Note: the PDK is modified. The flow below ran on ASAP7 with modified .lib files, in which the cells' delays, pin capacitances and power were randomly rescaled. The results are therefore not those of the original ASAP7. The other PDK files (.lef, .gds, wire RC) are unchanged.

**config.mk**
```make
export PLATFORM = asap7
export DESIGN_NAME = reg_mem_bist
export DESIGN_NICKNAME = d
export VERILOG_FILES = /design/src/rtl/reg_mem_bist_pkg.sv /design/src/rtl/reg_mem_bist_pattern_gen.sv /design/src/rtl/reg_mem_bist.sv
export SDC_FILE = /design/constraint.sdc
export NUM_CORES = 1
export LEC_CHECK = 0
export ABC_AREA = 1
export BUFFER_PORTS_ARGS = -buffer_cell BUFx4_ASAP7_75t_R
export CAP_MARGIN = 20
export CORE_ASPECT_RATIO = 0.5
export CORE_MARGIN = 1
export CORE_UTILIZATION = 60
export CORNER = WC
export CTS_CLUSTER_DIAMETER = 15
export CTS_CLUSTER_SIZE = 14
export DETAILED_ROUTE_END_ITERATION = 8
export PLACE_DENSITY = 0.85
export SYNTH_ARGS = -nofsm -noshare
export SYNTH_HDL_FRONTEND = slang
export SYNTH_SLANG_ARGS = --single-unit
export WC_NLDM_LIB_FILES = /design/modified/asap7sc7p5t_AO_RVT_SS_nldm_211120.lib /design/modified/asap7sc7p5t_INVBUF_RVT_SS_nldm_220122.lib /design/modified/asap7sc7p5t_OA_RVT_SS_nldm_211120.lib /design/modified/asap7sc7p5t_SIMPLE_RVT_SS_nldm_211120.lib /design/modified/asap7sc7p5t_SEQ_RVT_SS_nldm_220123.lib
```
**constraint.sdc**
```tcl
# times in ps, capacitances in fF
create_clock -name clk -period 600 [get_ports clk]
set_input_delay 90 -clock clk [delete_from_list [all_inputs] [get_ports clk]]
set_output_delay 90 -clock clk [all_outputs]
set_load 0.5 [all_outputs]
```
**src/rtl/reg_mem_bist_pkg.sv**
```systemverilog
// Shared types and default parameters for the reg_mem BIST initiator.
package reg_mem_bist_pkg;

    localparam int DEF_DATA_WIDTH = 8;
    localparam int DEF_ADDR_BITS  = 5;
    localparam int DEF_BASE_VALUE = 10;

    typedef enum logic [2:0] {
        IDLE,
        WRITE,
        RD_ADDR,
        RD_CHK,
        DONE
    } state_t;

    typedef enum logic {
        PH_TRUE,
        PH_INV
    } phase_t;

endpackage

```
**src/rtl/reg_mem_bist_pattern_gen.sv**
```systemverilog
// Expected-word generator: (BASE_VALUE + idx) mod 2^DATA_WIDTH, optionally inverted.
module bist_pattern_gen
    import reg_mem_bist_pkg::*;
#(
    parameter int DATA_WIDTH = DEF_DATA_WIDTH,
    parameter int ADDR_BITS  = DEF_ADDR_BITS,
    parameter int BASE_VALUE = DEF_BASE_VALUE
) (
    input  logic [ADDR_BITS:0]    idx,
    input  phase_t                phase,
    output logic [DATA_WIDTH-1:0] pattern
);

    logic [DATA_WIDTH-1:0] sum;

    assign sum     = DATA_WIDTH'(BASE_VALUE) + DATA_WIDTH'(idx);
    assign pattern = (phase == PH_INV) ? ~sum : sum;

endmodule

```
**src/rtl/reg_mem_bist.sv**
```systemverilog
// Write/read-back self-test initiator driving a reg_mem.
// Optional second inverted-pattern pass: define REG_MEM_BIST_INV_PASS_EN.
//
// state   | meaning
// IDLE    | waiting for start, outputs at reset values
// WRITE   | writing pattern(idx) to mem_addr=idx, one word per cycle
// RD_ADDR | read address presented, waiting for data to settle
// RD_CHK  | compare mem_rdata with pattern(idx)
// DONE    | result held until next start
module reg_mem_bist
    import reg_mem_bist_pkg::*;
#(
    parameter int DATA_WIDTH = DEF_DATA_WIDTH,
    parameter int ADDR_BITS  = DEF_ADDR_BITS,
    parameter int BASE_VALUE = DEF_BASE_VALUE
) (
    input  logic                  clk,
    input  logic                  rst,
    input  logic                  start,
    output logic                  busy,
    output logic                  done,
    output logic                  pass,
    output logic [ADDR_BITS-1:0]  fail_addr,
    output logic [DATA_WIDTH-1:0] fail_data,
    output logic [ADDR_BITS-1:0]  mem_addr,
    output logic [DATA_WIDTH-1:0] mem_wdata,
    output logic                  mem_wen,
    input  logic [DATA_WIDTH-1:0] mem_rdata
);

    localparam logic [ADDR_BITS:0] LAST_IDX = (ADDR_BITS+1)'((1 << ADDR_BITS) - 1);
    localparam logic [ADDR_BITS:0] ONE      = (ADDR_BITS+1)'(1);

    state_t                state;
    logic [ADDR_BITS:0]    idx;
    logic [ADDR_BITS:0]    gen_idx;
    logic [DATA_WIDTH-1:0] pattern;
    phase_t                phase;

    // While writing, the generator looks one word ahead so mem_wdata is registered
    always_comb begin
        gen_idx = idx;
        if (state == WRITE) gen_idx = idx + ONE;
    end

    bist_pattern_gen #(
        .DATA_WIDTH (DATA_WIDTH),
        .ADDR_BITS  (ADDR_BITS),
        .BASE_VALUE (BASE_VALUE)
    ) u_pattern_gen (
        .idx     (gen_idx),
        .phase   (phase),
        .pattern (pattern)
    );

`ifndef REG_MEM_BIST_INV_PASS_EN
    assign phase = PH_TRUE;
`endif

    always_ff @(posedge clk or posedge rst) begin
        if (rst) begin
            state     <= IDLE;
            idx       <= '0;
            busy      <= 1'b0;
            done      <= 1'b0;
            pass      <= 1'b0;
            fail_addr <= '0;
            fail_data <= '0;
            mem_addr  <= '0;
            mem_wdata <= '0;
            mem_wen   <= 1'b0;
`ifdef REG_MEM_BIST_INV_PASS_EN
            phase     <= PH_TRUE;
`endif
        end else begin
            case (state)
                IDLE, DONE: begin
                    if (start) begin
                        state     <= WRITE;
                        idx       <= '0;
                        busy      <= 1'b1;
                        done      <= 1'b0;
                        pass      <= 1'b0;
                        fail_addr <= '0;
                        fail_data <= '0;
                        mem_addr  <= '0;
                        mem_wdata <= DATA_WIDTH'(BASE_VALUE);
                        mem_wen   <= 1'b1;
`ifdef REG_MEM_BIST_INV_PASS_EN
                        phase     <= PH_TRUE;
`endif
                    end
                end
                WRITE: begin
                    if (idx == LAST_IDX) begin
                        state    <= RD_ADDR;
                        idx      <= '0;
                        mem_addr <= '0;
                        mem_wen  <= 1'b0;
                    end else begin
                        idx       <= gen_idx;
                        mem_addr  <= gen_idx[ADDR_BITS-1:0];
                        mem_wdata <= pattern;
                    end
                end
                RD_ADDR: begin
                    state <= RD_CHK;
                end
                RD_CHK: begin
                    if (mem_rdata != pattern) begin
                        state     <= DONE;
                        busy      <= 1'b0;
                        done      <= 1'b1;
                        pass      <= 1'b0;
                        fail_addr <= idx[ADDR_BITS-1:0];
                        fail_data <= mem_rdata;
                    end else if (idx == LAST_IDX) begin
`ifdef REG_MEM_BIST_INV_PASS_EN
                        if (phase == PH_TRUE) begin
                            state     <= WRITE;
                            phase     <= PH_INV;
                            idx       <= '0;
                            mem_addr  <= '0;
                            mem_wdata <= ~DATA_WIDTH'(BASE_VALUE);
                            mem_wen   <= 1'b1;
                        end else
`endif
                        begin
                            state <= DONE;
                            busy  <= 1'b0;
                            done  <= 1'b1;
                            pass  <= 1'b1;
                        end
                    end else begin
                        state    <= RD_ADDR;
                        idx      <= idx + ONE;
                        mem_addr <= idx[ADDR_BITS-1:0] + ADDR_BITS'(1);
                    end
                end
                default: state <= IDLE;
            endcase
        end
    end

endmodule

```
**asap7_excerpts/config.mk**
```make
# Some lines of asap7/config.mk
# A value set with ?= is a default, which the design's own settings replace.
export DONT_USE_CELLS          = *x1p*_ASAP7* *xp*_ASAP7*
export DONT_USE_CELLS          += SDF* ICG*
export PLACE_DENSITY ?= 0.60
export MIN_ROUTING_LAYER       ?= M2
export MIN_CLK_ROUTING_LAYER   ?= M4
export MAX_ROUTING_LAYER       ?= M7
```
**asap7_excerpts/tech.lef**
```lef
# Some lines of asap7/lef/asap7_tech_1x_201209.lef
LAYER M2
  TYPE ROUTING ;
  DIRECTION HORIZONTAL ;
  WIDTH 0.018 ;
  PITCH 0.045 0.036 ;
END M2
LAYER M3
  TYPE ROUTING ;
  DIRECTION VERTICAL ;
  PITCH 0.036 ;
  WIDTH 0.018 ;
END M3
LAYER M4
  TYPE ROUTING ;
  DIRECTION HORIZONTAL ;
  PITCH 0.048 ;
  WIDTH 0.024 ;
END M4
LAYER M5
  TYPE ROUTING ;
  DIRECTION VERTICAL ;
  PITCH 0.048 ;
  WIDTH 0.024 ;
END M5
LAYER M6
  TYPE ROUTING ;
  DIRECTION HORIZONTAL ;
  PITCH 0.064 ;
  WIDTH 0.032 ;
END M6
LAYER M7
  TYPE ROUTING ;
  DIRECTION VERTICAL ;
  PITCH 0.064 ;
  WIDTH 0.032 ;
  TYPE ROUTING ;
  DIRECTION VERTICAL ;
END M7
# Some lines of asap7/lef/asap7sc7p5t_28_R_1x_220121a.lef
SITE asap7sc7p5t
  CLASS CORE ;
  SIZE 0.054 BY 0.270 ;
END asap7sc7p5t
```
**asap7_excerpts/setRC.tcl**
```tcl
# Some lines of asap7/setRC.tcl
# Resistance in kohm and capacitance in fF, per um of wire. Final timing uses extracted values instead.
set_layer_rc -layer M2 -resistance 4.62311E-02 -capacitance 1.84542E-01
set_layer_rc -layer M3 -resistance 3.63251E-02 -capacitance 1.53955E-01
set_layer_rc -layer M4 -resistance 2.03083E-02 -capacitance 1.89434E-01
set_layer_rc -layer M5 -resistance 1.93005E-02 -capacitance 1.71593E-01
set_layer_rc -layer M6 -resistance 1.18619E-02 -capacitance 1.76146E-01
set_layer_rc -layer M7 -resistance 1.25311E-02 -capacitance 1.47030E-01
set_wire_rc -signal -resistance 3.23151E-02 -capacitance 1.73323E-01
set_wire_rc -clock -resistance 5.13971E-02 -capacitance 1.44549E-01
```
**asap7_excerpts/modified/cells.lib**
```liberty
/* modified .lib (not the original values) */
/* An excerpt, not the whole library; the values are the modified ones that the flow read. Cells:
   for some kinds of gate, the type with the most total area after synthesis of the first run. It
   also covers part of the worst setup path after synthesis of the first run. Delay tables are given
   for some arcs of that path, cut to the rows and columns near its slews and loads. Of an arc's
   conditions, only those that set its delay on the path are kept. Further tables are examples, with
   their first few index points only. All files have the units and conditions of the first.
   Everything else is left out. */
/* /design/modified/asap7sc7p5t_AO_RVT_SS_nldm_211120.lib (modified) */
library (asap7sc7p5t_AO_RVT_SS_nldm_211120) {
  delay_model : table_lookup;
  capacitive_load_unit (1,ff);
  leakage_power_unit : "1pW";
  time_unit : "1ps";
  voltage_unit : "1V";
  nom_voltage : 0.63;
  lu_table_template (delay_template_7x7_x1) {
    variable_1 : input_net_transition;
    variable_2 : total_output_net_capacitance;
  }
  cell (AOI21x1_ASAP7_75t_R) {
    area : 0.11664;
    leakage_power () {
      value : 2514.19;
    }
    pin (Y) {
      direction : output;
      function : "(!A1 * !B) + (!A2 * !B)";
    }
    pin (A1) {
      direction : input;
      capacitance : 1.23534;
    }
    pin (A2) {
      direction : input;
      capacitance : 1.06242;
    }
    pin (B) {
      direction : input;
      capacitance : 1.27962;
    }
  }
  cell (AOI22x1_ASAP7_75t_R) {
    area : 0.1458;
    pin (Y) {
      direction : output;
      function : "(!A1 * !B1) + (!A1 * !B2) + (!A2 * !B1) + (!A2 * !B2)";
      timing () {
        related_pin : "B2";
        timing_sense : negative_unate;
        timing_type : combinational;
        when : "(!A1 * !A2 * B1)";
        cell_fall (delay_template_7x7_x1) {
          index_1 ("80, 160");
          index_2 ("2.88, 5.76, 11.52");
          values ( \
            "26.2253, 34.7693, 49.2601", \
            "35.1835, 46.6833, 64.7189" \
          );
        }
      }
    }
    pin (A1) {
      direction : input;
      capacitance : 1.18519;
    }
    pin (A2) {
      direction : input;
      capacitance : 1.34651;
    }
    pin (B1) {
      direction : input;
      capacitance : 1.08135;
    }
    pin (B2) {
      direction : input;
      capacitance : 1.24602;
    }
  }
}
/* /design/modified/asap7sc7p5t_INVBUF_RVT_SS_nldm_220122.lib (modified) */
library (asap7sc7p5t_INVBUF_RVT_SS_nldm_211120) {
  lu_table_template (delay_template_7x7_x1) {
    variable_1 : input_net_transition;
    variable_2 : total_output_net_capacitance;
  }
  power_lut_template (power_template_7x7_x1) {
    variable_1 : input_transition_time;
    variable_2 : total_output_net_capacitance;
  }
  cell (BUFx12f_ASAP7_75t_R) {
    area : 0.26244;
    leakage_power () {
      value : 8373.4;
    }
    pin (Y) {
      direction : output;
      function : "A";
      timing () {
        related_pin : "A";
        timing_sense : positive_unate;
        timing_type : combinational;
        cell_fall (delay_template_7x7_x1) {
          index_1 ("20, 40, 80");
          index_2 ("11.52, 23.04");
          values ( \
            "30.2623, 35.6596", \
            "36.7033, 42.135", \
            "46.1459, 51.8412" \
          );
        }
      }
    }
    pin (A) {
      direction : input;
      capacitance : 2.58919;
    }
  }
  cell (INVx1_ASAP7_75t_R) {
    area : 0.04374;
    leakage_power () {
      value : 601.084;
    }
    pin (Y) {
      direction : output;
      function : "!A";
      timing () {
        related_pin : "A";
        timing_sense : negative_unate;
        timing_type : combinational;
        cell_fall (delay_template_7x7_x1) {
          index_1 ("20, 40");
          index_2 ("0.72, 1.44, 2.88");
          values ( \
            "11.1899, 14.5011, 20.3773", \
            "15.0888, 19.7681, 26.8163" \
          );
        }
      }
      internal_power () {
        related_pin : "A";
        rise_power (power_template_7x7_x1) {
          index_1 ("5, 10, 20");
          index_2 ("0.72, 1.44");
          values ( \
            "0.0814966, 0.0827547", \
            "0.079167, 0.0809602", \
            "0.0764975, 0.0777373" \
          );
        }
      }
    }
    pin (A) {
      direction : input;
      capacitance : 0.607704;
    }
  }
}
/* /design/modified/asap7sc7p5t_OA_RVT_SS_nldm_211120.lib (modified) */
library (asap7sc7p5t_OA_RVT_SS_nldm_211120) {
  lu_table_template (delay_template_7x7_x1) {
    variable_1 : input_net_transition;
    variable_2 : total_output_net_capacitance;
  }
  power_lut_template (power_template_7x7_x1) {
    variable_1 : input_transition_time;
    variable_2 : total_output_net_capacitance;
  }
  cell (OAI21x1_ASAP7_75t_R) {
    area : 0.11664;
    leakage_power () {
      value : 2195.59;
    }
    pin (Y) {
      direction : output;
      function : "(!A1 * !A2) + (!B)";
      timing () {
        related_pin : "A2";
        timing_sense : negative_unate;
        timing_type : combinational;
        cell_fall (delay_template_7x7_x1) {
          index_1 ("10, 20, 40");
          index_2 ("0.72, 1.44, 2.88");
          values ( \
            "7.044, 8.86789, 12.4657", \
            "8.50469, 10.4025, 13.9833", \
            "10.7647, 12.9556, 16.9788" \
          );
        }
      }
      internal_power () {
        related_pin : "B";
        when : "(!A1 * A2)";
        rise_power (power_template_7x7_x1) {
          index_1 ("5, 10");
          index_2 ("0.72, 1.44");
          values ( \
            "0.231679, 0.234577", \
            "0.227561, 0.230453" \
          );
        }
      }
    }
    pin (A1) {
      direction : input;
      capacitance : 1.21332;
    }
    pin (A2) {
      direction : input;
      capacitance : 1.03175;
    }
    pin (B) {
      direction : input;
      capacitance : 1.37772;
    }
  }
}
/* /design/modified/asap7sc7p5t_SIMPLE_RVT_SS_nldm_211120.lib (modified) */
library (asap7sc7p5t_SIMPLE_RVT_SS_nldm_211120) {
  lu_table_template (delay_template_7x7_x1) {
    variable_1 : input_net_transition;
    variable_2 : total_output_net_capacitance;
  }
  cell (AND2x2_ASAP7_75t_R) {
    area : 0.08748;
    leakage_power () {
      value : 2506.89;
    }
    pin (Y) {
      direction : output;
      function : "(A * B)";
    }
    pin (A) {
      direction : input;
      capacitance : 0.626494;
    }
    pin (B) {
      direction : input;
      capacitance : 0.686543;
    }
  }
  cell (AND2x4_ASAP7_75t_R) {
    area : 0.1458;
    pin (Y) {
      direction : output;
      function : "(A * B)";
      timing () {
        related_pin : "B";
        timing_sense : positive_unate;
        timing_type : combinational;
        cell_rise (delay_template_7x7_x1) {
          index_1 ("20, 40");
          index_2 ("5.76, 11.52");
          values ( \
            "21.2675, 26.9502", \
            "24.7729, 30.45" \
          );
        }
      }
    }
    pin (A) {
      direction : input;
      capacitance : 1.33394;
    }
    pin (B) {
      direction : input;
      capacitance : 1.28082;
    }
  }
  cell (NAND2x1_ASAP7_75t_R) {
    area : 0.08748;
    leakage_power () {
      value : 1244.28;
    }
    pin (Y) {
      direction : output;
      function : "(!A) + (!B)";
      timing () {
        related_pin : "A";
        timing_sense : negative_unate;
        timing_type : combinational;
        cell_rise (delay_template_7x7_x1) {
          index_1 ("5, 10");
          index_2 ("0.72, 1.44");
          values ( \
            "11.6241, 15.3099", \
            "12.9009, 16.6184" \
          );
        }
      }
    }
    pin (A) {
      direction : input;
      capacitance : 1.01739;
    }
    pin (B) {
      direction : input;
      capacitance : 1.01689;
    }
  }
  cell (NOR2x1_ASAP7_75t_R) {
    area : 0.08748;
    leakage_power () {
      value : 1217.28;
    }
    pin (Y) {
      direction : output;
      function : "(!A * !B)";
      timing () {
        related_pin : "B";
        timing_sense : negative_unate;
        timing_type : combinational;
        cell_rise (delay_template_7x7_x1) {
          index_1 ("40, 80");
          index_2 ("0.72, 1.44");
          values ( \
            "18.8537, 24.7129", \
            "23.383, 31.0892" \
          );
        }
      }
    }
    pin (A) {
      direction : input;
      capacitance : 0.959009;
    }
    pin (B) {
      direction : input;
      capacitance : 0.974767;
    }
  }
  cell (OR3x1_ASAP7_75t_R) {
    area : 0.08748;
    leakage_power () {
      value : 1874.71;
    }
    pin (Y) {
      direction : output;
      function : "(A) + (B) + (C)";
      timing () {
        related_pin : "A";
        timing_sense : positive_unate;
        timing_type : combinational;
        cell_rise (delay_template_7x7_x1) {
          index_1 ("5, 10");
          index_2 ("0.72, 1.44, 2.88");
          values ( \
            "15.5931, 19.5434, 27.113", \
            "17.0068, 20.9765, 28.5817" \
          );
        }
      }
    }
    pin (A) {
      direction : input;
      capacitance : 0.719424;
    }
    pin (B) {
      direction : input;
      capacitance : 0.669283;
    }
    pin (C) {
      direction : input;
      capacitance : 0.669965;
    }
  }
  cell (TIEHIx1_ASAP7_75t_R) {
    area : 0.04374;
    leakage_power () {
      value : 1.45579;
    }
    pin (H) {
      direction : output;
      function : "1";
    }
  }
  cell (XOR2x2_ASAP7_75t_R) {
    area : 0.16038;
    leakage_power () {
      value : 4904.38;
    }
    pin (Y) {
      direction : output;
      function : "(A * !B) + (!A * B)";
      timing () {
        related_pin : "A";
        timing_sense : positive_unate;
        timing_type : combinational;
        when : "!B";
        cell_rise (delay_template_7x7_x1) {
          index_1 ("5, 10, 20");
          index_2 ("1.44, 2.88");
          values ( \
            "28.509, 33.7784", \
            "29.7661, 35.0243", \
            "31.9316, 37.1896" \
          );
        }
      }
    }
    pin (A) {
      direction : input;
      capacitance : 1.19463;
    }
    pin (B) {
      direction : input;
      capacitance : 1.27063;
    }
  }
}
/* /design/modified/asap7sc7p5t_SEQ_RVT_SS_nldm_220123.lib (modified) */
library (asap7sc7p5t_SEQ_RVT_SS_nldm_220123) {
  lu_table_template (delay_template_7x7) {
    variable_1 : input_net_transition;
    variable_2 : total_output_net_capacitance;
  }
  power_lut_template (passive_power_template_7x1) {
    variable_1 : input_transition_time;
  }
  cell (DFFASRHQNx1_ASAP7_75t_R) {
    area : 0.37908;
    leakage_power () {
      value : 3083.38;
    }
    pin (QN) {
      direction : output;
      function : "IQN";
      timing () {
        related_pin : "CLK";
        timing_sense : non_unate;
        timing_type : rising_edge;
        cell_fall (delay_template_7x7) {
          index_1 ("5, 10");
          index_2 ("2.88, 5.76, 11.52");
          values ( \
            "70.6479, 84.6219, 106.835", \
            "71.91, 85.8745, 108.112" \
          );
        }
      }
    }
    pin (CLK) {
      direction : input;
      capacitance : 0.464361;
      internal_power () {
        when : "(!D * !RESETN * !SETN * !QN)";
        rise_power (passive_power_template_7x1) {
          index_1 ("5, 10");
          values ( \
            "0.180428, 0.179092" \
          );
        }
      }
    }
    pin (D) {
      direction : input;
      capacitance : 0.564758;
    }
    pin (RESETN) {
      direction : input;
      capacitance : 0.753307;
    }
    pin (SETN) {
      direction : input;
      capacitance : 1.09826;
    }
    ff (IQN,IQNN) {
      clear : "!SETN";
      clocked_on : "CLK";
      next_state : "!D";
      preset : "!RESETN";
    }
  }
}
```
(results with the modified .lib)
After elaboration in Yosys (flattened, before gate mapping)
Cells that the tools add are included.
{"block": "totals", "reg_bits": 39, "latch_bits": 0, "mem_bits_rw": 0, "mem_bits_ro": 0, "input_bits": 11, "output_inout_bits": 30, "elab_cells": 72, "memories": 0}
{"block": "classes", "addsub": 3, "multipliers": 0, "div": 0, "magnitude_cmp": 0, "n_eq_ne": 13, "shifts": 0, "mux": 35, "n_bitwise": 0, "reduce_logical": 11}
{"cell": "2-to-1 mux 8 bit", "count": 4}
{"cell": "one-hot mux 8 bit (2 select lines)", "count": 2}
{"cell": "2-to-1 mux 6 bit", "count": 5}
{"cell": "2-to-1 mux 5 bit", "count": 5}
{"cell": "one-hot mux 6 bit (3 select lines)", "count": 1}
{"cell": "one-hot mux 5 bit (3 select lines)", "count": 1}
{"cell": "2-to-1 mux 3 bit", "count": 4}
{"cell": "one-hot mux 3 bit (4 select lines)", "count": 1}
{"cell": "AND reduction 3 bit", "count": 4}
{"cell": "!= test 2 bit, second input constant", "count": 5}
{"cell": "one-hot mux 5 bit (2 select lines)", "count": 1}
{"cell": "!= test 8 bit", "count": 1}
{"cell": "one-hot mux 1 bit (2 select lines)", "count": 4}
{"cell": "adder 4 x 6 -> 7 bit, first input constant", "count": 1}
{"cell": "2-to-1 mux 1 bit", "count": 7}
{"cell": "adder 6 x 1 -> 6 bit, second input constant", "count": 1}
{"cell": "equality test 3 x 2 -> 1 bit, second input constant", "count": 2}
{"cell": "equality test 6 x 5 -> 1 bit, second input constant", "count": 1}
{"cell": "adder 5 x 1 -> 5 bit, second input constant", "count": 1}
{"cell": "AND reduction 4 bit", "count": 1}
{"cell": "nonzero test 2 bit", "count": 2}
{"cell": "equality test 3 x 1 -> 1 bit, second input constant", "count": 1}
{"cell": "equality test 3 bit, second input constant", "count": 1}
{"cell": "zero test 3 bit", "count": 1}
{"cell": "other kinds (5)", "count": 5}

Logic depth before layout (Yosys ltp)
Gate-level depths: netlist of the first run.
{"block": "depth", "word_depth": 6, "ltp_mapped": 14, "depth_no_buf": 13}

By module
Synthesis of the first run repeated with hierarchy kept, for this count alone.
{"block": "unflattened", "hier_cells": 269, "hier_area_um2": 33.651}
{"mod": "reg_mem_bist", "n_inst": 1, "cells_per_inst": 245, "area_each_um2": 30.924, "seq_area_each_um2": 12.889}
{"mod": "bist_pattern_gen", "n_inst": 1, "cells_per_inst": 24, "area_each_um2": 2.726, "seq_area_each_um2": 0.000}

Least setup slack after synthesis of the first run
OpenSTA, ideal clock, no wires.
{"block": "synth_path", "path_type": "reg-to-reg", "from": "reg state[0]", "to": "reg fail_addr[2]", "setup_time_ps": 24.8, "t_arrival_ps": 391.9, "path_slack_ps": 183.3, "stages_incl_launch_ff": 13, "synth_period_minus_slack_ps": 416.7, "path_cell_list": "DFFASRHQNx1 INVx4 AND2x4 AO21x1 INVx1 OAI21x1 AOI22x1 NOR2x1 OAI21x1 AOI21x1 AOI21x1 BUFx12f OAI22x1"}
{"block": "synth_between", "elab_chain_len": 6}
{"element": "start, declared", "line_no": "reg_mem_bist.sv:34", "text": "state_t state;"}
{"element": "start signal, assigned", "line_no": "reg_mem_bist.sv:62", "text": "state <= IDLE;"}
{"element": "start signal, assigned", "line_no": "reg_mem_bist.sv:79", "text": "state <= WRITE;"}
{"element": "start signal, assigned", "line_no": "reg_mem_bist.sv:96", "text": "state <= RD_ADDR;"}
{"element": "equality test 3 x 1 -> 1 bit", "line_no": "reg_mem_bist.sv:43", "text": "if (state == WRITE) gen_idx = idx + ONE;"}
{"element": "2-to-1 mux 6 bit", "line_no": "reg_mem_bist.sv:43"}
{"element": "adder 4 x 6 -> 7 bit", "line_no": "reg_mem_bist_pattern_gen.sv:16", "text": "assign sum = DATA_WIDTH'(BASE_VALUE) + DATA_WIDTH'(idx);"}
{"element": "!= test 8 bit", "line_no": "reg_mem_bist.sv:110", "text": "if (mem_rdata != pattern) begin"}
{"element": "!= test 2 bit (no source line)"}
{"element": "AND reduction 3 bit (no source line)"}
{"element": "end signal, assigned", "line_no": "reg_mem_bist.sv:115", "text": "fail_addr <= idx[ADDR_BITS-1:0];"}
{"element": "end, declared", "line_no": "reg_mem_bist.sv:23", "text": "output logic [ADDR_BITS-1:0] fail_addr,"}
Several ways; a longest one is shown, not always the timed one.
A chain may end at the register's enable or synchronous reset.

Use of the excerpt's cells after synthesis of the first run
{"cell_type": "DFFASRHQNx1", "count": 33, "area_um2": 12.510}
{"cell_type": "OAI21x1", "count": 28, "area_um2": 3.266}
{"cell_type": "INVx1", "count": 49, "area_um2": 2.143}
{"cell_type": "AOI21x1", "count": 17, "area_um2": 1.983}
{"cell_type": "AND2x2", "count": 17, "area_um2": 1.487}
{"cell_type": "BUFx12f", "count": 3, "area_um2": 0.787}
{"cell_type": "NAND2x1", "count": 7, "area_um2": 0.612}
{"cell_type": "NOR2x1", "count": 7, "area_um2": 0.612}
{"cell_type": "XOR2x2", "count": 3, "area_um2": 0.481}
{"cell_type": "AOI22x1", "count": 3, "area_um2": 0.437}
{"cell_type": "OR3x1", "count": 3, "area_um2": 0.262}
{"cell_type": "AND2x4", "count": 1, "area_um2": 0.146}
{"cell_type": "TIEHIx1", "count": 1, "area_um2": 0.044}
{"cell_type": "types not in the excerpt (20)", "count": 85, "area_um2": 9.360}
{"cell_type": "total", "count": 257, "area_um2": 34.132}

Cell delays on the worst setup path before layout of the first run
OpenSTA, ideal clock, no wires.
{"block": "synth_path_start", "path_type": "reg-to-reg", "launch_clock_arrival_ps": 0.0}
{"cell_type": "DFFASRHQNx1", "pins": "CLK -> QN", "edges": "rise -> fall", "input_slew_ps": 0.0, "load_fF": 4.36, "cell_delay_ps": 76.6, "out_arrival_ps": 76.6}
{"cell_type": "INVx4", "pins": "A -> Y", "edges": "fall -> rise", "input_slew_ps": 50.3, "load_fF": 6.84, "cell_delay_ps": 25.6, "out_arrival_ps": 102.1}
{"cell_type": "AND2x4", "pins": "B -> Y", "edges": "rise -> rise", "input_slew_ps": 31.0, "load_fF": 5.78, "cell_delay_ps": 23.2, "out_arrival_ps": 125.4}
{"cell_type": "AO21x1", "pins": "A1 -> Y", "edges": "rise -> rise", "input_slew_ps": 16.1, "load_fF": 2.47, "cell_delay_ps": 22.4, "out_arrival_ps": 147.8}
{"cell_type": "INVx1", "pins": "A -> Y", "edges": "rise -> fall", "input_slew_ps": 24.0, "load_fF": 1.20, "cell_delay_ps": 14.4, "out_arrival_ps": 162.1}
{"cell_type": "OAI21x1", "pins": "A1 -> Y", "edges": "fall -> rise", "input_slew_ps": 15.1, "load_fF": 9.70, "cell_delay_ps": 42.9, "out_arrival_ps": 205.0}
{"cell_type": "AOI22x1", "pins": "B2 -> Y", "edges": "rise -> fall", "input_slew_ps": 83.2, "load_fF": 6.85, "cell_delay_ps": 38.0, "out_arrival_ps": 243.0}
{"cell_type": "NOR2x1", "pins": "B -> Y", "edges": "fall -> rise", "input_slew_ps": 49.2, "load_fF": 1.03, "cell_delay_ps": 22.6, "out_arrival_ps": 265.7}
{"cell_type": "OAI21x1", "pins": "A2 -> Y", "edges": "rise -> fall", "input_slew_ps": 29.1, "load_fF": 1.24, "cell_delay_ps": 11.0, "out_arrival_ps": 276.6}
{"cell_type": "AOI21x1", "pins": "A1 -> Y", "edges": "fall -> rise", "input_slew_ps": 12.5, "load_fF": 6.72, "cell_delay_ps": 31.3, "out_arrival_ps": 307.9}
{"cell_type": "AOI21x1", "pins": "A1 -> Y", "edges": "rise -> fall", "input_slew_ps": 59.3, "load_fF": 7.62, "cell_delay_ps": 34.2, "out_arrival_ps": 342.2}
{"cell_type": "BUFx12f", "pins": "A -> Y", "edges": "fall -> fall", "input_slew_ps": 47.5, "load_fF": 13.20, "cell_delay_ps": 39.3, "out_arrival_ps": 381.4}
{"cell_type": "OAI22x1", "pins": "A2 -> Y", "edges": "fall -> rise", "input_slew_ps": 19.0, "load_fF": 0.56, "cell_delay_ps": 10.5, "out_arrival_ps": 391.9}
{"block": "synth_path_end", "t_arrival_ps": 391.9, "t_required_ps": 575.2, "path_slack_ps": 183.3}

(results with the modified .lib)
==> impl_metrics.yaml, run 1 <==
status:
  status: "complete, no violations"
global_route:
  grt_pass1_wl_um: 1070
  grt_max_degree: 34
  grt_pass1_vias: 2182
  grt_usage_pct: 9.11
  overflow: 0
route:
  routed_wl_um: 650
  antenna_left: 0
  wl_per_cell_um: 1.80
  viasPerCell: 6.98
  vias: 2521
  drc: 0
  first_iter_violations: 77
  drtPass1Iterations: 3
clock_network:
  cts_root_buffer: "BUFx4"
  cts_max_path_buffers: 2
  insertion_delay_ps: 75
  cts.sinks: 33
  htree_levels: 2
  cts_buffers: 5
  path_clk_slew_ps: 31
  cts_setup_buffers: 0
  cts_resized: 0
  cts_tree: "built"
  hold_buffers: 0
sta:
  finalMaxSlewViolations: 0
  skew_ps: 5.20
  post-route-min-period_ps: 512
  setup_ws_ps: 87.9
  tightest_slew_ps: 192
  tns_ps: 0
  setup_viol: 0
  hold_viol: 0
  max-slew-margin-rel_pct: 40.1
  max_freq_ghz: 1.95
  fin_crit_sh_pct: 85.4
  rsz0062_at_grt: "false"
critical_path:
  cpLargestDelayFamily: "compound AO/OA/AOI/OAI gates"
  cp_cell_sequence: "NOR2x2, NAND2x1, AOI21x1, OAI21x1, AOI22x1, NOR2x1, OAI21x1, AOI21x1, AOI21x1, BUFx6f, OAI22x1"
  worst-path-buf-inv: 1
  slowest_stage: "DFFASRHQNx1"
  critPathMostFrequentCell: "AOI21x1"
  critPathArrivalTime_ps: 565
  start_kind: "flip-flop"
  critPathMaxFanout: 10
  rrSetupSlack_ps: 88
  end_kind: "flip-flop"
  crit_path_max_incr_delay_ps: 128
  cp.required_ps: 653
  critPathKind: "reg2reg"
logic_synthesis:
  synth_top_cell_by_area: "DFFASRHQNx1"
  synth_cells: 257
  synth-seq-area-share_pct: 36.7
  yosysWarnings: 1
  ys_top_cells_by_area: "DFFASRHQNx1, OAI21x1, INVx1"
  ys_async_sr_fraction_pct: 100
  syn_area_um2: 34.1
  synth_ff_type: "DFFASRHQNx1"
  ys_ff_latch: 33
  syn_area_per_cell_um2: 0.133
  synth_cell_types: 33
  synth_top_cell_area_share_pct: 36.7
place:
  numPortBuffers: 39
  place_hpwl_um: 516
  place_ws_ps: 99.5
  gp_congestion: 0.563
power_and_ir_drop:
  p_sw_w: 0.000141
  power_density_nw_per_um2: 6620
  internal_power_w: 0.000122
  switching_share_pct: 53.5
  combPwrFrac_pct: 61.1
  finalPower_w: 0.000263
  ir_drop_mv: 4.11
  leakagePower_nw: 446
  clockPowerShare_pct: 11.3
  p_seq_share_pct: 27.7
floorplanning:
  dieArea_um2: 92.9
  core_um2: 54.6
  num_rows: 19
  die_w_um: 12.7
  num_io_pins: 41
  die_h_um: 7.33
  initial_utilization_pct: 62.5
finish:
  area_delta_synth_final_pct: 16.6
  layout-drive-gt1-share_pct: 27.2
  antenna_cells: 0
  fin_nets: 333
  utilization_pct: 72.9
job:
  cap_violations: 0
hold_path:
  hp-class: "in2reg"
==> synthesized netlist by cell type, drive strengths merged, types with 2 or more instances <==
master / number
AND2: 18
AOI211: 2
AO31: 2
XOR2: 3
INV: 57
AND3: 16
OAI21: 28
AOI22: 3
NOR2: 9
DFFASRHQN: 33
AO21: 13
OR3: 3
AOI21: 17
NAND2: 10
BUF: 14
OA21: 3
OAI22: 13
AND4: 3
AO32: 6
==> metrics by stage <==
| stage | hold slack, ps | instance area, µm² | std cells |
|---|---|---|---|
| after floorplan | 51.3 | 35.5 | 289 |
| after global placement | 53.1 | 38.8 | 352 |
| after detailed placement | 53.5 | 39.0 | 353 |
| after CTS | 52.7 | 39.8 | 361 |
| after global routing | 50.6 | 39.8 | 361 |
| final | 53.2 | 39.8 | 361 |
==> cell families after synthesis <==
family	after synthesis	share of synthesized area [%]
buffers and inverters	71	13.7
AOI/OAI and AO/OA	88	31.3
and+or+nand+nor	60	16.7
DFF	33	36.7
other	2	0.256
xor gates and xnor gates	3	1.41
==> worst min-delay path, stage by stage <==
cell     delay, ps
BUFx4           34
INVx1           14
OAI22x1          7
==> placed cells by master (no fill, tap or decap), drive strengths merged, types with 3 or more instances in the layout <==
| cell type | instances |
|---|---|
| AND3 | 16 |
| AOI21 | 17 |
| AOI22 | 3 |
| XOR2 | 3 |
| AND4 | 3 |
| AO21 | 13 |
| OA21 | 3 |
| OAI22 | 13 |
| OR3 | 3 |
| AND2 | 18 |
| BUF | 47 |
| TIEHI | 33 |
| DFFASRHQN | 33 |
| NAND2 | 10 |
| NOR2 | 9 |
| INV | 58 |
| AO32 | 6 |
| OAI21 | 28 |
==> path summary, 6_finish.rpt <==
check / start / endpoint / cells after the start
setup / recovery: mem_addr[0]$_DFFE_PP0P_ / fail_data[6]$_DFFE_PP0P_ / 11
hold / removal: mem_rdata[0] / fail_data[0]$_DFFE_PP0P_ / 3
setup reg to reg: mem_addr[0]$_DFFE_PP0P_ / fail_data[6]$_DFFE_PP0P_ / 11
hold reg to reg: fail_data[6]$_DFFE_PP0P_ / fail_data[6]$_DFFE_PP0P_ / 1
max in group asynchronous: rst / mem_wdata[1]$_DFFE_PP0P_ / 2
min in group asynchronous: rst / fail_data[7]$_DFFE_PP0P_ / 2
==> metal layers <==
metal  track usage, %  wire, µm  up-vias
M1                  -         -      940
M2               24.2       261     1365
M3               15.3       275      191
M4               2.58        88       25
M5               2.90        25        0
M6                  0         0        0
M7                  0         0        -
==> sequential cells by signal, indices dropped and copies added (netlist names) <==
register,count
fail_data,8
mem_wdata,7
fail_addr,5
mem_addr,4
state,3
idx,2
busy,1
done,1
mem_wen,1
pass,1
==> power by group through the flow <==
stage	Sequential [W]	Combinational [W]	Clock [W]
2_1_floorplan	0.0000639	0.000149	0
3_3_place_gp	0.0000735	0.000157	0
3_5_place_dp	0.0000737	0.000160	0
4_1_cts	0.0000728	0.000161	0.0000300
5_1_grt	0.0000740	0.000169	0.0000315
6_report	0.0000729	0.000161	0.0000297
==> cell type report <==
cell class              count  area [µm²]
well taps                  38        1.11
clock inverters             1      0.0729
clock buffers               7       0.758
tie cells                  34        1.49
fillers                   286        14.8
flip-flops and latches     33        12.5
multi-input cells         151        16.9
inverters                  57        2.86
repair buffers             40        4.13
Power figures use the tool's default switching activity.
==> run 2, diff against run 1 <==
--- a/config.mk
+++ b/config.mk
@@ -5,9 +5,8 @@
 export SDC_FILE = /design/constraint.sdc
 export NUM_CORES = 1
 export LEC_CHECK = 0
-export ABC_AREA = 1
 export BUFFER_PORTS_ARGS = -buffer_cell BUFx4_ASAP7_75t_R
-export CAP_MARGIN = 20
+export CAP_MARGIN = 15
 export CORE_ASPECT_RATIO = 0.5
 export CORE_MARGIN = 1
 export CORE_UTILIZATION = 60
(results with the modified .lib)
==> run 2 against run 1 <==
Clock skew grew 2.9 ps. Via count is the same. Hold slack worse by 9.9 ps. Maximum frequency shrank 2.2%. Register-to-register slack got worse by 12 ps. Utilization is 3.1 points higher. Design area shrank 5.2%. Die area down 5.8%. Combinational power down 16%. First-iteration DRC count fell by 5.2%. Count of clock-buffer cells in the layout rose by 1. Critical path type unchanged. Largest cell class unchanged.
==> impl_metrics.yaml, run 2 <==
status:
  status: "complete, no violations"
logic_synthesis:
  yosys-top-cells-count: "INVx1, DFFASRHQNx1, BUFx2, AND3x1, OR3x1"
  yosys.area_share.simple_pct: 22.1
  synth-seq-area-share_pct: 39.6
  synth_fa_ha_area_share_pct: 0
  synth_ff_type: "DFFASRHQNx1"
  synth_top_cell_area_share_pct: 39.6
  yosysMostFrequentCell: "INVx1"
  synth_top_cell_by_area: "DFFASRHQNx1"
  synth_cell_types: 36
  ys_top_cells_by_area: "DFFASRHQNx1, INVx1, AO22x2"
  synth_comb_area_leader: "compound AO/OA/AOI/OAI gates"
  synth-compound-area-share_pct: 22.8
  yosysWarnings: 1
  synth-xor-area-share_pct: 3.64
  synth_cells: 238
  ys_async_sr_fraction_pct: 100
  syn_area_per_cell_um2: 0.133
  syn_area_um2: 31.6
  ys_ff_latch: 33
global_route:
  overflow: 0
  grt_usage_pct: 9.74
  grt_pass1_wl_um: 1080
  grt_max_degree: 34
  grt_pass1_vias: 2222
place:
  numPortBuffers: 39
  place_hpwl_um: 512
  place_ws_ps: 95.6
  gp_congestion: 0.556
  postPlaceCellArea_um2: 36.8
sta:
  rsz0062_at_grt: "false"
  tightest_slew_ps: 205
  setup_viol: 0
  finalMaxSlewViolations: 0
  max-slew-margin-rel_pct: 35.9
  tns_ps: 0
  fin_crit_sh_pct: 87.3
  post-route-min-period_ps: 524
  skew_ps: 8.08
  setup_ws_ps: 76.1
  max_freq_ghz: 1.91
  hold_viol: 0
route:
  drtPass1Iterations: 4
  viasPerCell: 7.44
  drc: 0
  routed_wl_um: 682
  dr_wl_m4_um: 109
  first_iter_violations: 73
  antenna_left: 0
  wl_m2_um: 238
  wl_per_cell_um: 2.01
  wl_m3_um: 316
  vias: 2521
clock_network:
  path_clk_slew_ps: 49
  insertion_delay_ps: 76
  cts_buffers: 5
  cts_root_buffer: "BUFx2"
  cts_setup_buffers: 0
  cts_tree: "built"
  htree_levels: 2
  cts.sinks: 33
  cts_resized: 0
  hold_buffers: 0
  cts_max_path_buffers: 2
critical_path:
  reg2reg_depth: 8
  cp.required_ps: 653
  critPathArrivalTime_ps: 577
  critPathMaxFanout: 13
  critPathKind: "reg2reg"
  start_kind: "flip-flop"
  rrSetupSlack_ps: 76
  end_kind: "flip-flop"
hold_path:
  hold_depth: 2
  hp-class: "in2reg"
power_and_ir_drop:
  combPwrFrac_pct: 57.1
  switching_share_pct: 45.6
  power_density_nw_per_um2: 6290
  finalPower_w: 0.000237
  p_sw_w: 0.000108
  internal_power_w: 0.000129
  clockPowerShare_pct: 13.4
  leakagePower_nw: 437
  ir_drop_mv: 2.85
  p_seq_share_pct: 29.4
finish:
  fin_nets: 313
  final_cell_mix: "INVx1, BUFx4, DFFASRHQNx1, TIEHIx1, AND3x1"
  layout-drive-gt1-share_pct: 32.3
  final_common_cell: "INVx1"
  utilization_pct: 76.0
  antenna_cells: 0
  top_register: "fail_data"
  reg_top3: "fail_data (8), mem_wdata (7), fail_addr (5)"
  final_cell_area_um2: 37.7
  largest_register_ffs: 8
  area_delta_synth_final_pct: 19.3
floorplanning:
  dieArea_um2: 87.5
  core_um2: 49.6
  die_h_um: 7.13
  initial_utilization_pct: 63.7
  num_rows: 18
  die_w_um: 12.3
  num_io_pins: 41
job:
  cap_violations: 0
==> run 2: cell count changes in the layout (fill, tap and decap cells not counted), moves of 10 or more <==
| cell | before | now |
|---|---|---|
| AO22x2 | 0 | 10 |
| OR3x1 | 3 | 13 |
| BUFx2 | 1 | 12 |
| OAI21x1 | 28 | 5 |
| AOI21x1 | 17 | 5 |
| OAI22x1 | 13 | 0 |
| AND2x2 | 17 | 6 |
==> run 2: final cells by class <==
type / instances / area (µm²)
multi-input cells: 139 / 15.4
flip-flops and latches: 33 / 12.5
fillers: 262 / 11.9
repair buffers: 46 / 4.49
inverters: 43 / 1.90
tie cells: 34 / 1.49
well taps: 36 / 1.05
clock buffers: 8 / 0.919
==> run 2: worst max-delay path, cell delays in order (launching register included) <==
cell         delay [ps]
DFFASRHQNx1         110
OR5x1                72
OR4x1                59
XNOR2x1              50
XNOR2x1              46
XNOR2x2              55
NOR2x2               31
NOR2x2               43
AO22x2               29
==> run 2: layer usage <==
layer,vias up,share of wire [%],GRT usage [%]
M1,902,-,-
M2,1344,35,22.9
M3,245,46,19.1
M4,30,16,3.38
M5,0,2.6,2.29
M6,0,0,0
M7,-,0,0
==> run 2: logic make-up (layout without fill, tap and decap cells) <==
logic type                count (synthesis)  in the layout
buffers and inverters                    64             97
other                                     2             34
xor gates and xnor gates                  7              7
DFF                                      33             33
AOI/OAI and AO/OA                        58             58
and+or+nand+nor                          74             74
==> run 2: final timing paths <==
path | to | from
max reg2reg | fail_addr[2]$_DFFE_PP0P_ | mem_addr[0]$_DFFE_PP0P_
min reg2reg | idx[5]$_DFFE_PP0P_ | idx[5]$_DFFE_PP0P_
min in group asynchronous | fail_data[5]$_DFFE_PP0P_ | rst
min | fail_data[7]$_DFFE_PP0P_ | mem_rdata[7]
max | fail_addr[2]$_DFFE_PP0P_ | mem_addr[0]$_DFFE_PP0P_
max in group asynchronous | state[2]$_DFFE_PP0P_ | rst
==> run 2: power groups by stage <==
stage	clock, W	sequential, W	combinational, W
final	0.0000319	0.0000698	0.000136
after global routing	0.0000335	0.0000705	0.000141
after CTS	0.0000320	0.0000694	0.000135
after detailed placement	0	0.0000706	0.000134
after global placement	0	0.0000703	0.000132
after floorplan	0	0.0000604	0.000118
==> run 2: through the flow <==
| stage | hold WS (ps) | instances |
|---|---|---|
| floorplan | 50.2 | 270 |
| global placement | 52.5 | 331 |
| detailed placement | 52.1 | 331 |
| CTS | 43.3 | 339 |
| global route | 38.7 | 339 |
| finish | 43.3 | 339 |
==> run 3, diff against run 2 <==
--- a/config.mk
+++ b/config.mk
@@ -6,8 +6,8 @@
 export NUM_CORES = 1
 export LEC_CHECK = 0
 export BUFFER_PORTS_ARGS = -buffer_cell BUFx4_ASAP7_75t_R
-export CAP_MARGIN = 15
-export CORE_ASPECT_RATIO = 0.5
+export CAP_MARGIN = 10
+export CORE_ASPECT_RATIO = 1.5
 export CORE_MARGIN = 1
 export CORE_UTILIZATION = 60
 export CORNER = WC
(results with the modified .lib)
==> run 3 against run 2 <==
Wire length down 4.8%. Critical path type unchanged. Utilization down 0.73 points. Hold slack better by 4.4 ps. Clock power down 23%. Clock skew down 1.1 ps. Die area down 1.3%. Via count down 3.3%.
==> impl_metrics.yaml, run 3 (synthesis gave the netlist of run 2 again) <==
clock_network:
  hold_buffers: 0
  cts_tree: "built"
  cts_buffers: 5
  path_clk_slew_ps: 44
  cts.sinks: 33
  insertion_delay_ps: 73
  cts_resized: 0
  cts_max_path_buffers: 2
  htree_levels: 2
  cts_setup_buffers: 0
  cts_root_buffer: "BUFx2"
finish:
  fillers: 262
  top_register: "fail_data"
  final_cell_mix: "INVx1, BUFx4, DFFASRHQNx1, TIEHIx1, AND3x1"
  reg_top3: "fail_data (8), mem_wdata (7), fail_addr (5)"
  area_delta_synth_final_pct: 21.1
  utilization_pct: 75.3
  fin_nets: 314
  final_cell_area_um2: 38.3
  largest_register_ffs: 8
  final_common_cell: "INVx1"
  antenna_cells: 0
  layout-drive-gt1-share_pct: 32.3
job:
  cap_violations: 0
critical_path:
  end_kind: "flip-flop"
  critPathMaxFanout: 11
  critPathKind: "reg2reg"
  start_kind: "flip-flop"
  critPathArrivalTime_ps: 563
  cp.required_ps: 651
global_route:
  overflow: 0
  grt_pass1_wl_um: 1050
  grt_pass1_vias: 2194
  grt_usage_pct: 9.62
  grt_max_degree: 34
sta:
  setup_viol: 0
  fin_crit_sh_pct: 85.3
  max_freq_ghz: 1.95
  skew_ps: 6.97
  hold_viol: 0
  rsz0062_at_grt: "false"
  finalMaxSlewViolations: 0
  post-route-min-period_ps: 512
  tns_ps: 0
  tightest_slew_ps: 202
  max-slew-margin-rel_pct: 37.0
power_and_ir_drop:
  combPwrFrac_pct: 60.3
  internal_power_w: 0.000123
  power_density_nw_per_um2: 5990
  leakagePower_nw: 433
  ir_drop_mv: 3.52
  switching_share_pct: 46.0
  p_seq_share_pct: 29.1
  clockPowerShare_pct: 10.7
  p_sw_w: 0.000106
  finalPower_w: 0.000229
route:
  first_iter_violations: 66
  routed_wl_um: 649
  wl_per_cell_um: 1.77
  vias: 2437
  viasPerCell: 6.64
  drc: 0
  wl_m3_um: 362
  antenna_left: 0
  drtPass1Iterations: 3
  dr_wl_m4_um: 56
  wl_m2_um: 208
floorplanning:
  num_rows: 32
  core_um2: 50.9
  num_io_pins: 41
  die_w_um: 7.93
  die_h_um: 10.9
  initial_utilization_pct: 62.2
  dieArea_um2: 86.3
place:
  numPortBuffers: 39
  place_hpwl_um: 509
  gp_congestion: 0.554
  postPlaceCellArea_um2: 37.7
hold_path:
  hp-class: "in2reg"
status:
  status: "complete, no violations"
==> run 3: final cells by class <==
cell class	instances	area, µm²	share of cell area [%]
Inverter	43	1.90	4.95
Multi-Input combinational cell	139	15.4	40.1
Sequential cell	33	12.5	32.7
Tie cell	34	1.49	3.88
Clock buffer	7	0.612	1.60
Timing Repair Buffer	47	4.56	11.9
Tap cell	64	1.87	4.87
==> run 3: worst max-delay path, cell delays in order (launching register included) <==
cell and delay [ps]:
DFFASRHQNx1 97, BUFx2 73, INVx1 44, AO21x1 32, OR3x1 51, AND3x1 19
OR5x1 69, NOR3x1 51, OA211x2 33, AO211x2 17
==> run 3: power groups by stage <==
stage	Combinational [W]	Sequential (W)	Clock, W
finish	0.000138	0.0000667	0.0000245
global route	0.000145	0.0000674	0.0000265
CTS	0.000138	0.0000665	0.0000250
detailed placement	0.000137	0.0000676	0
global placement	0.000136	0.0000672	0
floorplan	0.000118	0.0000604	0
==> run 3: worst paths after layout <==
kind                                         startpoint  slack [ps]                        to  cells after the start
worst max-delay path            mem_addr[1]$_DFFE_PP0P_          88   mem_addr[2]$_DFFE_PP0P_                      9
worst min-delay path                       mem_rdata[1]          48  fail_data[1]$_DFFE_PP0P_                      2
worst max register to register  mem_addr[1]$_DFFE_PP0P_          88   mem_addr[2]$_DFFE_PP0P_                      9
worst min register to register       idx[5]$_DFFE_PP0P_          55        idx[5]$_DFFE_PP0P_                      1
max in group asynchronous                           rst         469  fail_addr[3]$_DFFE_PP0P_                      2
min in group asynchronous                           rst          77  fail_data[5]$_DFFE_PP0P_                      2
==> run 3: per-stage QoR <==
| step | hold WS (ps) | setup WS (ps) | instances |
|---|---|---|---|
| 4_1_cts | 48.0 | 91.4 | 367 |
| 5_1_grt | 43.2 | 75.9 | 367 |
| 6_report | 47.7 | 88.0 | 367 |
| 3_3_place_gp | 55.6 | 107 | 360 |
| 2_1_floorplan | 50.2 | 105 | 270 |
| 3_5_place_dp | 56.7 | 103 | 360 |
==> run 3: layer usage <==
metal / GRT usage [%] / vias up / part of all wire, %
M2: 19.9 / 1331 / 32
M4: 2.66 / 32 / 8.6
M1: - / 904 / -
M5: 2.96 / 0 / 3.4
M7: 0 / - / 0
M3: 21.0 / 170 / 56
M6: 0 / 0 / 0
